`src/rtl/mux_sel_pipe_if.sv`:
```
// mux_sel_pipe_if: source/sink handshake bundle
// for the registered N-way source selector.
interface mux_sel_pipe_if #(
  parameter int WIDTH  = 4,
  parameter int NUM_IN = 4
);
  localparam int SEL_W = $clog2(NUM_IN);

  logic [NUM_IN*WIDTH-1:0] In_Data;
  logic [SEL_W-1:0]        In_Sel;
  logic                    Mode_RR;
  logic                    In_Valid;
  logic                    In_Ready;
  logic [WIDTH-1:0]        Out_Data;
  logic [SEL_W-1:0]        Out_Chan;
  logic                    Out_Valid;
  logic                    Out_Ready;
  logic                    Sel_Err;
  logic                    Err_Clr;

  modport master (
    output In_Data, In_Sel, Mode_RR, In_Valid,
    output Out_Ready, Err_Clr,
    input  In_Ready, Out_Data, Out_Chan,
    input  Out_Valid, Sel_Err
  );

  modport slave (
    input  In_Data, In_Sel, Mode_RR, In_Valid,
    input  Out_Ready, Err_Clr,
    output In_Ready, Out_Data, Out_Chan,
    output Out_Valid, Sel_Err
  );
endinterface

```
`src/rtl/mux_sel_pipe.sv`:
```
// mux_sel_pipe: registered N-way source selector,
// explicit or round-robin, with a 2-entry output FIFO.
module mux_sel_pipe #(
  parameter int WIDTH  = 4,
  parameter int NUM_IN = 4
) (
  input logic           Clk,
  input logic           Reset_n,
  mux_sel_pipe_if.slave bus
);
  localparam int SEL_W = $clog2(NUM_IN);
  localparam logic [SEL_W:0] NUM_X =
    (SEL_W+1)'(NUM_IN);
  localparam logic [SEL_W-1:0] LAST =
    SEL_W'(NUM_IN-1);

  logic [1:0]       cnt_q, cnt_d;
  logic [SEL_W-1:0] rr_q, rr_d;
  logic             err_q, err_d;
  logic [WIDTH-1:0] d0_q, d0_d;
  logic [WIDTH-1:0] d1_q, d1_d;
  logic [SEL_W-1:0] c0_q, c0_d;
  logic [SEL_W-1:0] c1_q, c1_d;
  logic [SEL_W-1:0] ch;
  logic [WIDTH-1:0] word;
  logic             bad;
  logic             push;
  logic             pop;

  assign ch   = bus.Mode_RR ? rr_q : bus.In_Sel;
  assign bad  = !bus.Mode_RR &&
                ({1'b0, bus.In_Sel} >= NUM_X);
  assign push = bus.In_Valid & bus.In_Ready;
  assign pop  = bus.Out_Valid & bus.Out_Ready;

  assign bus.In_Ready  = Reset_n & (cnt_q != 2'd2);
  assign bus.Out_Valid = (cnt_q != 2'd0);
  assign bus.Out_Data  = d0_q;
  assign bus.Out_Chan  = c0_q;
  assign bus.Sel_Err   = err_q;

  // Channel extract; an index with no channel gives zero.
  always_comb begin
    word = '0;
    for (int k = 0; k < NUM_IN; k++)
      if (ch == SEL_W'(k))
        word = bus.In_Data[k*WIDTH +: WIDTH];
  end

  // Next state: FIFO slots, count, rr pointer, sticky error.
  always_comb begin
    cnt_d = cnt_q;
    rr_d  = rr_q;
    err_d = err_q;
    d0_d  = d0_q;
    d1_d  = d1_q;
    c0_d  = c0_q;
    c1_d  = c1_q;
    if (push && bus.Mode_RR)
      rr_d = (rr_q == LAST) ? '0 : rr_q + 1'b1;
    if (push && bad)
      err_d = 1'b1;
    else if (bus.Err_Clr)
      err_d = 1'b0;
    unique case (1'b1)
      (push && pop): begin
        d0_d = word;
        c0_d = bus.In_Sel;
        if (bus.Mode_RR) c0_d = rr_q;
      end
      (pop && !push): begin
        d0_d  = d1_q;
        c0_d  = c1_q;
        cnt_d = cnt_q - 2'd1;
      end
      (push && !pop): begin
        if (cnt_q == 2'd0) begin
          d0_d = word;
          c0_d = ch;
        end else begin
          d1_d = word;
          c1_d = ch;
        end
        cnt_d = cnt_q + 2'd1;
      end
      default: ;
    endcase
  end

  // State register with asynchronous clear.
  always_ff @(posedge Clk or negedge Reset_n) begin
    if (!Reset_n) begin
      cnt_q <= '0;
      rr_q  <= '0;
      err_q <= 1'b0;
      d0_q  <= '0;
      d1_q  <= '0;
      c0_q  <= '0;
      c1_q  <= '0;
    end else begin
      cnt_q <= cnt_d;
      rr_q  <= rr_d;
      err_q <= err_d;
      d0_q  <= d0_d;
      d1_q  <= d1_d;
      c0_q  <= c0_d;
      c1_q  <= c1_d;
    end
  end
endmodule
```
`src/flat_wrapper.sv`:
```
// flat-port wrapper written by rule: the top's interface ports become plain ports
module mux_sel_pipe_flat 
#(
  parameter int WIDTH  = 4,
  parameter int NUM_IN = 4
)
  (Clk, Reset_n, bus_In_Data, bus_In_Sel, bus_Mode_RR, bus_In_Valid, bus_Out_Ready, bus_Err_Clr, bus_In_Ready, bus_Out_Data, bus_Out_Chan, bus_Out_Valid, bus_Sel_Err);
  mux_sel_pipe_if #(.WIDTH(WIDTH), .NUM_IN(NUM_IN)) bus_i ();
  input logic Clk;
  input logic Reset_n;
  input wire logic [$bits(bus_i.In_Data)-1:0] bus_In_Data;
  input wire logic [$bits(bus_i.In_Sel)-1:0] bus_In_Sel;
  input wire logic [$bits(bus_i.Mode_RR)-1:0] bus_Mode_RR;
  input wire logic [$bits(bus_i.In_Valid)-1:0] bus_In_Valid;
  input wire logic [$bits(bus_i.Out_Ready)-1:0] bus_Out_Ready;
  input wire logic [$bits(bus_i.Err_Clr)-1:0] bus_Err_Clr;
  output wire logic [$bits(bus_i.In_Ready)-1:0] bus_In_Ready;
  output wire logic [$bits(bus_i.Out_Data)-1:0] bus_Out_Data;
  output wire logic [$bits(bus_i.Out_Chan)-1:0] bus_Out_Chan;
  output wire logic [$bits(bus_i.Out_Valid)-1:0] bus_Out_Valid;
  output wire logic [$bits(bus_i.Sel_Err)-1:0] bus_Sel_Err;
  assign bus_i.In_Data = bus_In_Data;
  assign bus_i.In_Sel = bus_In_Sel;
  assign bus_i.Mode_RR = bus_Mode_RR;
  assign bus_i.In_Valid = bus_In_Valid;
  assign bus_i.Out_Ready = bus_Out_Ready;
  assign bus_i.Err_Clr = bus_Err_Clr;
  assign bus_In_Ready = bus_i.In_Ready;
  assign bus_Out_Data = bus_i.Out_Data;
  assign bus_Out_Chan = bus_i.Out_Chan;
  assign bus_Out_Valid = bus_i.Out_Valid;
  assign bus_Sel_Err = bus_i.Sel_Err;
  mux_sel_pipe #(.WIDTH(WIDTH), .NUM_IN(NUM_IN)) u_core (.Clk(Clk), .Reset_n(Reset_n), .bus(bus_i));
endmodule
```
`config.mk`:
```
export PLATFORM = ihp-sg13g2
export DESIGN_NAME = mux_sel_pipe_flat
export DESIGN_NICKNAME = d
export VERILOG_FILES = /design/src/rtl/mux_sel_pipe_if.sv /design/src/rtl/mux_sel_pipe.sv /design/src/flat_wrapper.sv
export SDC_FILE = /design/constraint.sdc
export NUM_CORES = 1
export LEC_CHECK = 0
export BUFFER_PORTS_ARGS = -buffer_cell sg13g2_buf_2
export CORE_AREA = 25 25 88 91
export CTS_BUF_LIST = sg13g2_buf_8
export DETAILED_ROUTE_END_ITERATION = 10
export DIE_AREA = 0 0 113 116
export PLACE_DENSITY = 0.68
export SLEW_MARGIN = 40
export SYNTH_ARGS = -nofsm -noshare
export SYNTH_HDL_FRONTEND = slang
export SYNTH_SLANG_ARGS = --single-unit
```
`constraint.sdc`:
```
create_clock -name Clk -period 2.3 [get_ports Clk]
set_clock_uncertainty 0.05 [all_clocks]
set_input_delay 0.345 -clock Clk [delete_from_list [all_inputs] [get_ports Clk]]
set_output_delay 0.345 -clock Clk [all_outputs]
set_load 0.005 [all_outputs]
```
==> impl_metrics.env, run 1 <==
export IMPL_status="finished clean"
export IMPL_ctsHtreeMaxLevel=2
export IMPL_rrSetupSlack_ns=1.21
export IMPL_p_sw_share_pct=21.2
export IMPL_multi_input_area_sq_um=816
export IMPL_r2r_start="u_core.cnt_q[0]"
export IMPL_peakVddDrop_v=0.00278
export IMPL_r2r_end="u_core.bus.Out_Chan[0]"
export IMPL_yosysSeqAreaShare_pct=47.5
export IMPL_cp_end_kind="output pin"
export IMPL_cts_root_buffer="buf_8"
export IMPL_cts_hold_buf=0
export IMPL_total_power_mw=1.09
export IMPL_worstMarginPinSlew_ns=0.283
export IMPL_gp_congestion=0.519
export IMPL_grt_pass1_wl_um=5350
export IMPL_power_leakage_nw=134
export IMPL_pwr_share_clk_pct=21.2
export IMPL_p_switching_mw=0.231
export IMPL_start_kind="input pin"
export IMPL_synth_cells=91
export IMPL_synth_nets=115
export IMPL_routed_wl_um=3390
export IMPL_yosysMostFrequentCell="nor2_1"
export IMPL_synth_area_per_cell_sq_um=18.1
export IMPL_cts_sinks=16
export IMPL_cts_path_max_buffers=2
export IMPL_firstDrtPassIters=4
export IMPL_drive_above_1_share_pct=31.5
export IMPL_relSlewSlack_pct=88.7
export IMPL_hp_start="u_core.c1_q[0]"
export IMPL_rows=17
export IMPL_grt_antenna_before_repair=0
export IMPL_cap_violations=0
export IMPL_via_per_inst=6.17
export IMPL_path_clk_slew_ns=0.02
export IMPL_hp_class="reg2reg"
export IMPL_core_area_sq_mm=0.00401
export IMPL_synth_main_ff_cell="dfrbpq_1"
export IMPL_slew_viol_final=0
export IMPL_fillers=245
export IMPL_required_ns=1.90
export IMPL_final_hold_viol_count=0
export IMPL_fmax_mhz=823
export IMPL_p_comb_share_pct=24.1
export IMPL_dieArea_sq_mm=0.0131
export IMPL_dp_hpwl_um=2870
export IMPL_grt_usage_pct=3.89
export IMPL_mappedNetlistArea_sq_mm=0.00165
export IMPL_synth_area_leaders="dfrbpq_1, nor2_1, mux4_1"
export IMPL_final_area_sq_mm=0.00203
export IMPL_synth_top_area_share_pct=47.5
export IMPL_seqCellArea_sq_um=784
export IMPL_synth_cell_types=23
export IMPL_drt_iter0_drc=53
export IMPL_cts_setup_buffers=0
export IMPL_cts_tree="built"
export IMPL_power_density_mw_per_mm2=537
export IMPL_yosysWarnings=1
export IMPL_taps=0
export IMPL_cts_resized=0
export IMPL_ant_nets=0
export IMPL_diodes=0
export IMPL_fin_crit_sh_pct=52.8
export IMPL_synth_top_cell_by_area="dfrbpq_1"
export IMPL_route_detailed_drc=0
export IMPL_post_route_util_pct=50.7
export IMPL_place_area_sq_mm=0.00191
export IMPL_ys_seq_elements=16
export IMPL_r2r_cells=5
export IMPL_grt_setup_unrepaired="false"
export IMPL_drv_fanout=0
export IMPL_initial_core_util_pct=41.2
export IMPL_port_buffers=30
export IMPL_critPathArrivalTime_ns=0.82
export IMPL_grt_max_degree=9
export IMPL_crit_type="in2out"
export IMPL_p_seq_share_pct=54.8
export IMPL_worstHoldPathCells=2
export IMPL_area_growth_pct=23.1
export IMPL_vias=784
export IMPL_wl_per_cell_um=26.7
export IMPL_finalSetupViolCount=0
export IMPL_synth_common_cells="nor2_1, dfrbpq_1, mux2_1"
export IMPL_insertion_delay_ns=0.14
export IMPL_die_h_um=116
export IMPL_cts_buffers=5
export IMPL_cp_max_fo=6
export IMPL_worstHoldEndpoint="u_core.c1_q[0]"
export IMPL_p_int_mw=0.860
export IMPL_tns_ns=0
export IMPL_die_w_um=113
export IMPL_io_pins=33
export IMPL_fin_crit_ns=1.21
export IMPL_fin_nets=153
export IMPL_grt_overflow_total=0
export IMPL_grt_pass1_vias=800
-- how the worst max path moves through the flow --
stage          depth (start not counted)                      to        start
6_report                               4            bus_In_Ready      Reset_n
5_1_grt                                4            bus_In_Ready      Reset_n
4_1_cts                                4            bus_In_Ready      Reset_n
3_5_place_dp                           5  u_core.bus.Out_Chan[1]      Reset_n
3_3_place_gp                           5  u_core.bus.Out_Chan[1]      Reset_n
2_1_floorplan                          4          u_core.d1_q[0]  bus_Mode_RR
-- power groups by stage --
stage          combinational (mW)  sequential (mW)  clock [mW]
3_3_place_gp                0.258            0.597           0
5_1_grt                     0.298            0.612       0.249
4_1_cts                     0.267            0.599       0.237
3_5_place_dp                0.265            0.601           0
2_1_floorplan               0.172            0.591           0
6_report                    0.263            0.598       0.231
-- logic make-up after synthesis --
| kind of cell | after synthesis | synth area share [%] |
|---|---|---|
| flops | 16 | 47.5 |
| other cells | 1 | 0.440 |
| buf+inv | 4 | 2.64 |
| xor+xnor | 2 | 1.76 |
| mux | 12 | 18.2 |
| simple gates | 44 | 22.0 |
| compound gates | 12 | 7.47 |
-- layout make-up --
class | instances | area share, %
multi-input cells | 70 | 40.2
flip-flops and latches | 16 | 38.6
repair buffers | 34 | 14.8
clock buffers | 5 | 5.80
tie cells | 1 | 0.357
inverters | 1 | 0.268
-- cell usage in the layout, fill, tap and decap left out, types with 3 or more instances in the layout --
cell      synthesis  routed
nor2_1           22      22
o21ai_1           5       5
nor2b_1           4       4
nand2_1           3       3
buf_8             1       5
mux4_1            4       4
nand3_1           4       4
buf_2             0      30
a21oi_1           4       4
nor3_1            4       4
dfrbpq_1         16      16
mux2_1            6       6
buf_1             2       4
-- sequential cells by signal, indices dropped and copies added (netlist names) --
signal               cells
u_core.bus.Out_Chan      2
u_core.bus.Out_Data      4
u_core.c1_q              2
u_core.cnt_q             2
u_core.d1_q              4
u_core.rr_q              2
-- metrics by stage --
step / hold slack (ns) / std cells / setup WS [ns]
after global placement: 0.240 / 122 / 1.03
final: 0.255 / 127 / 1.09
after detailed placement: 0.246 / 122 / 0.998
after CTS: 0.253 / 127 / 1.07
after floorplan: 0.221 / 91 / 1.19
after global routing: 0.265 / 127 / 1.03
-- routing by layer --
layer	routed length (um)	GRT usage (%)	share of wire, %	vias up
Metal5	5	0	0.15	-
Metal4	51	0	1.5	2
Metal3	1360	5.63	40	14
Metal2	1970	10.4	58	362
Metal1	-	-	-	406
-- critical path: stages --
cell,delay [ns]
buf_2,0.10
buf_1,0.16
nor2b_1,0.13
buf_2,0.08
No activity file was read; power rests on OpenSTA's default activity.
==> run 2: changes to the inputs <==
ABC_AREA = 1   (was unset)
PLACE_DENSITY = 0.74   (was 0.68)
clock period = 1 ns   (was 2.3 ns; I/O delays follow)
==> run 2 against run 1 <==
Effect of this change: combinational power rose to 3.3 times the previous value; utilization grew 7.9 points; global-route usage grew 0.33 points; sequential share of layout area down 5.0 points; worst setup slack lost 1.0 ns; cell count up 48%; largest cell class unchanged; largest power group unchanged.
==> impl_metrics.env, run 2 <==
export IMPL_worstMarginPinSlew_ns=0.215
export IMPL_synth_main_ff_cell="dfrbpq_1"
export IMPL_yosysWarnings=1
export IMPL_power_leakage_nw=114
export IMPL_slew_viol_final=0
export IMPL_grt_antenna_before_repair=0
export IMPL_grt_overflow_total=0
export IMPL_yosysSeqAreaShare_pct=44.7
export IMPL_cts_path_max_buffers=2
export IMPL_mappedNetlistArea_sq_mm=0.00175
export IMPL_cp_num_buf_inv=2
export IMPL_synth_area_per_cell_sq_um=13.2
export IMPL_drv_fanout=0
export IMPL_final_area_sq_mm=0.00235
export IMPL_die_w_um=113
export IMPL_yosys_area_share_simple_pct=36.0
export IMPL_place_area_sq_mm=0.00214
export IMPL_synth_compound_area_share_pct=8.59
export IMPL_insertion_delay_ns=0.14
export IMPL_cts_buffers=5
export IMPL_diodes=0
export IMPL_vias=976
export IMPL_ctsHtreeMaxLevel=2
export IMPL_synth_cells=133
export IMPL_port_buffers=30
export IMPL_ys_seq_elements=16
export IMPL_stdcell_count=188
export IMPL_synth_top_cell_by_area="dfrbpq_1"
export IMPL_drt_metal2_wl_um=2000
export IMPL_layout_common_cells="nand2_1, buf_2, buf_1"
export IMPL_rows=17
export IMPL_hp_class="reg2reg"
export IMPL_place_inst=177
export IMPL_synth_comb_area_leader="simple AND/OR/NAND/NOR gates"
export IMPL_peakVddDrop_v=0.00842
export IMPL_synthXorXnorAreaFrac_pct=3.31
export IMPL_initial_core_util_pct=43.7
export IMPL_cts_hold_buf=0
export IMPL_cts_sinks=16
export IMPL_drt_iter0_drc=58
export IMPL_grt_pass1_vias=976
export IMPL_grt_pass1_wl_um=5880
export IMPL_ant_nets=0
export IMPL_start_kind="flop"
export IMPL_dr_wl_metal3_um=1700
export IMPL_status="finished clean"
export IMPL_wl_per_cell_um=19.9
export IMPL_power_density_mw_per_mm2=1170
export IMPL_final_common_cell="nand2_1"
export IMPL_cp_max_fo=8
export IMPL_grt_setup_unrepaired="true"
export IMPL_crit_chain="inv_4 -> a21oi_2 -> nand2_2 -> nor2_2 -> nand2_2 -> buf_4 -> o21ai_1"
export IMPL_final_hold_viol_count=0
export IMPL_core_area_sq_mm=0.00401
export IMPL_drive_above_1_share_pct=34.6
export IMPL_fin_crit_sh_pct=95.8
export IMPL_routed_wl_um=3740
export IMPL_grt_usage_pct=4.22
export IMPL_die_h_um=116
export IMPL_firstDrtPassIters=4
export IMPL_path_clk_slew_ns=0.02
export IMPL_dieArea_sq_mm=0.0131
export IMPL_fin_nets=214
export IMPL_synth_common_cells="nand2_1, dfrbpq_1, o21ai_1"
export IMPL_cap_violations=0
export IMPL_fin_crit_ns=0.958
export IMPL_synth_area_leaders="dfrbpq_1, nand2_1, o21ai_1"
export IMPL_worst_path_most_repeated_cell="nand2_2"
export IMPL_total_power_mw=2.76
export IMPL_route_detailed_drc=0
export IMPL_grt_max_degree=9
export IMPL_muxShareOfSynthArea_pct=0
export IMPL_synth_nets=157
export IMPL_dp_hpwl_um=3090
export IMPL_synth_top_area_share_pct=44.7
export IMPL_taps=0
export IMPL_critPathMaxStageDelay_ns=0.20
export IMPL_finalSetupViolCount=0
export IMPL_gp_congestion=0.561
export IMPL_cp_slowest_cell="dfrbpq_2"
export IMPL_grt_use_metal2_pct=10.5
export IMPL_cts_root_buffer="buf_8"
export IMPL_grt_use_metal4_pct=0
export IMPL_crit_type="reg2reg"
export IMPL_wl_metal4_um=30
export IMPL_use_metal3_pct=6.75
export IMPL_required_ns=0.96
export IMPL_grt_busiest_layer="Metal2"
export IMPL_yosysMostFrequentCell="nand2_1"
export IMPL_synth_cell_types=18
export IMPL_hold_slack_ns=0.233
export IMPL_io_pins=33
export IMPL_fmax_mhz=1040
export IMPL_relSlewSlack_pct=91.4
export IMPL_area_growth_pct=34.1
export IMPL_crit_family="simple AND/OR/NAND/NOR gates"
export IMPL_critPathArrivalTime_ns=0.92
export IMPL_via_per_inst=5.19
export IMPL_cts_tree="built"
export IMPL_cp_end_kind="flop"
-- run 2: changes by cell type after synthesis, sizes merged, moves of 8 or more --
cell   delta
mux2      -8
nor2     -10
inv      +15
o21ai     +9
nand2    +47
nand3     +8
-- run 2: area by class of cell --
class / instances / area [sq um]
inverters: 16 / 99.8
clock buffers: 5 / 118
fillers: 241 / 1660
repair buffers: 52 / 474
tie cells: 1 / 7.26
flip-flops and latches: 16 / 789
multi-input cells: 98 / 862
-- run 2: timing repair --
action                     4_1_cts  5_1_grt
setup buffers                    1        5
gates resized for setup          0       13
pin swaps                        1        9
setup endpoints to repair        4       14
-- run 2: final timing paths --
| check | start | to | slack [ns] | cells past startpoint |
|---|---|---|---|---|
| max | u_core.cnt_q[0] | u_core.c1_q[0] | 0.04 | 7 |
| min | u_core.bus.Out_Chan[0] | u_core.bus.Out_Chan[0] | 0.23 | 2 |
| max reg2reg | u_core.cnt_q[0] | u_core.c1_q[0] | 0.04 | 7 |
| min reg2reg | u_core.bus.Out_Chan[0] | u_core.bus.Out_Chan[0] | 0.23 | 2 |
| max in group asynchronous | Reset_n | u_core.d1_q[0] | 0.49 | 2 |
| min in group asynchronous | Reset_n | u_core.cnt_q[1] | 0.39 | 2 |
-- run 2: layer usage --
metal   part of all wire [%]  up-vias
Metal1                     -      537
Metal2                    54      427
Metal3                    46       12
Metal4                  0.80        0
Metal5                     0        -
-- run 2: cells by family (layout without fill, tap and decap cells) --
family	count (synthesis)	after routing
AO/OA/AOI/OAI	16	16
XOR/XNOR	4	4
buffers and inverters	18	73
flip-flops	16	16
other	1	1
AND/OR/NAND/NOR	78	78
-- run 2: power by group --
group / total [mW] / internal, mW / switching, mW
registers: 1.37 / 1.27 / 0.101
logic: 0.856 / 0.393 / 0.464
clock network: 0.533 / 0.367 / 0.166
total: 2.76 / 2.03 / 0.731
-- run 2: per-stage QoR --
step	setup WS [ns]	utilization, %	TNS, ns
after CTS	0.00700	56.6	0
after global placement	-0.0138	53.4	-0.0270
after floorplan	0.0953	-	0
final	0.0418	58.6	0
after global routing	-0.0379	58.6	-0.165
after detailed placement	-0.0486	53.4	-0.243
-- run 2: tightest hold or removal path, delay by kind of cell (launching register included) --
family          cells  cell delay (ns)
compound gates      1             0.04
simple gates        1             0.04
flops               1             0.17
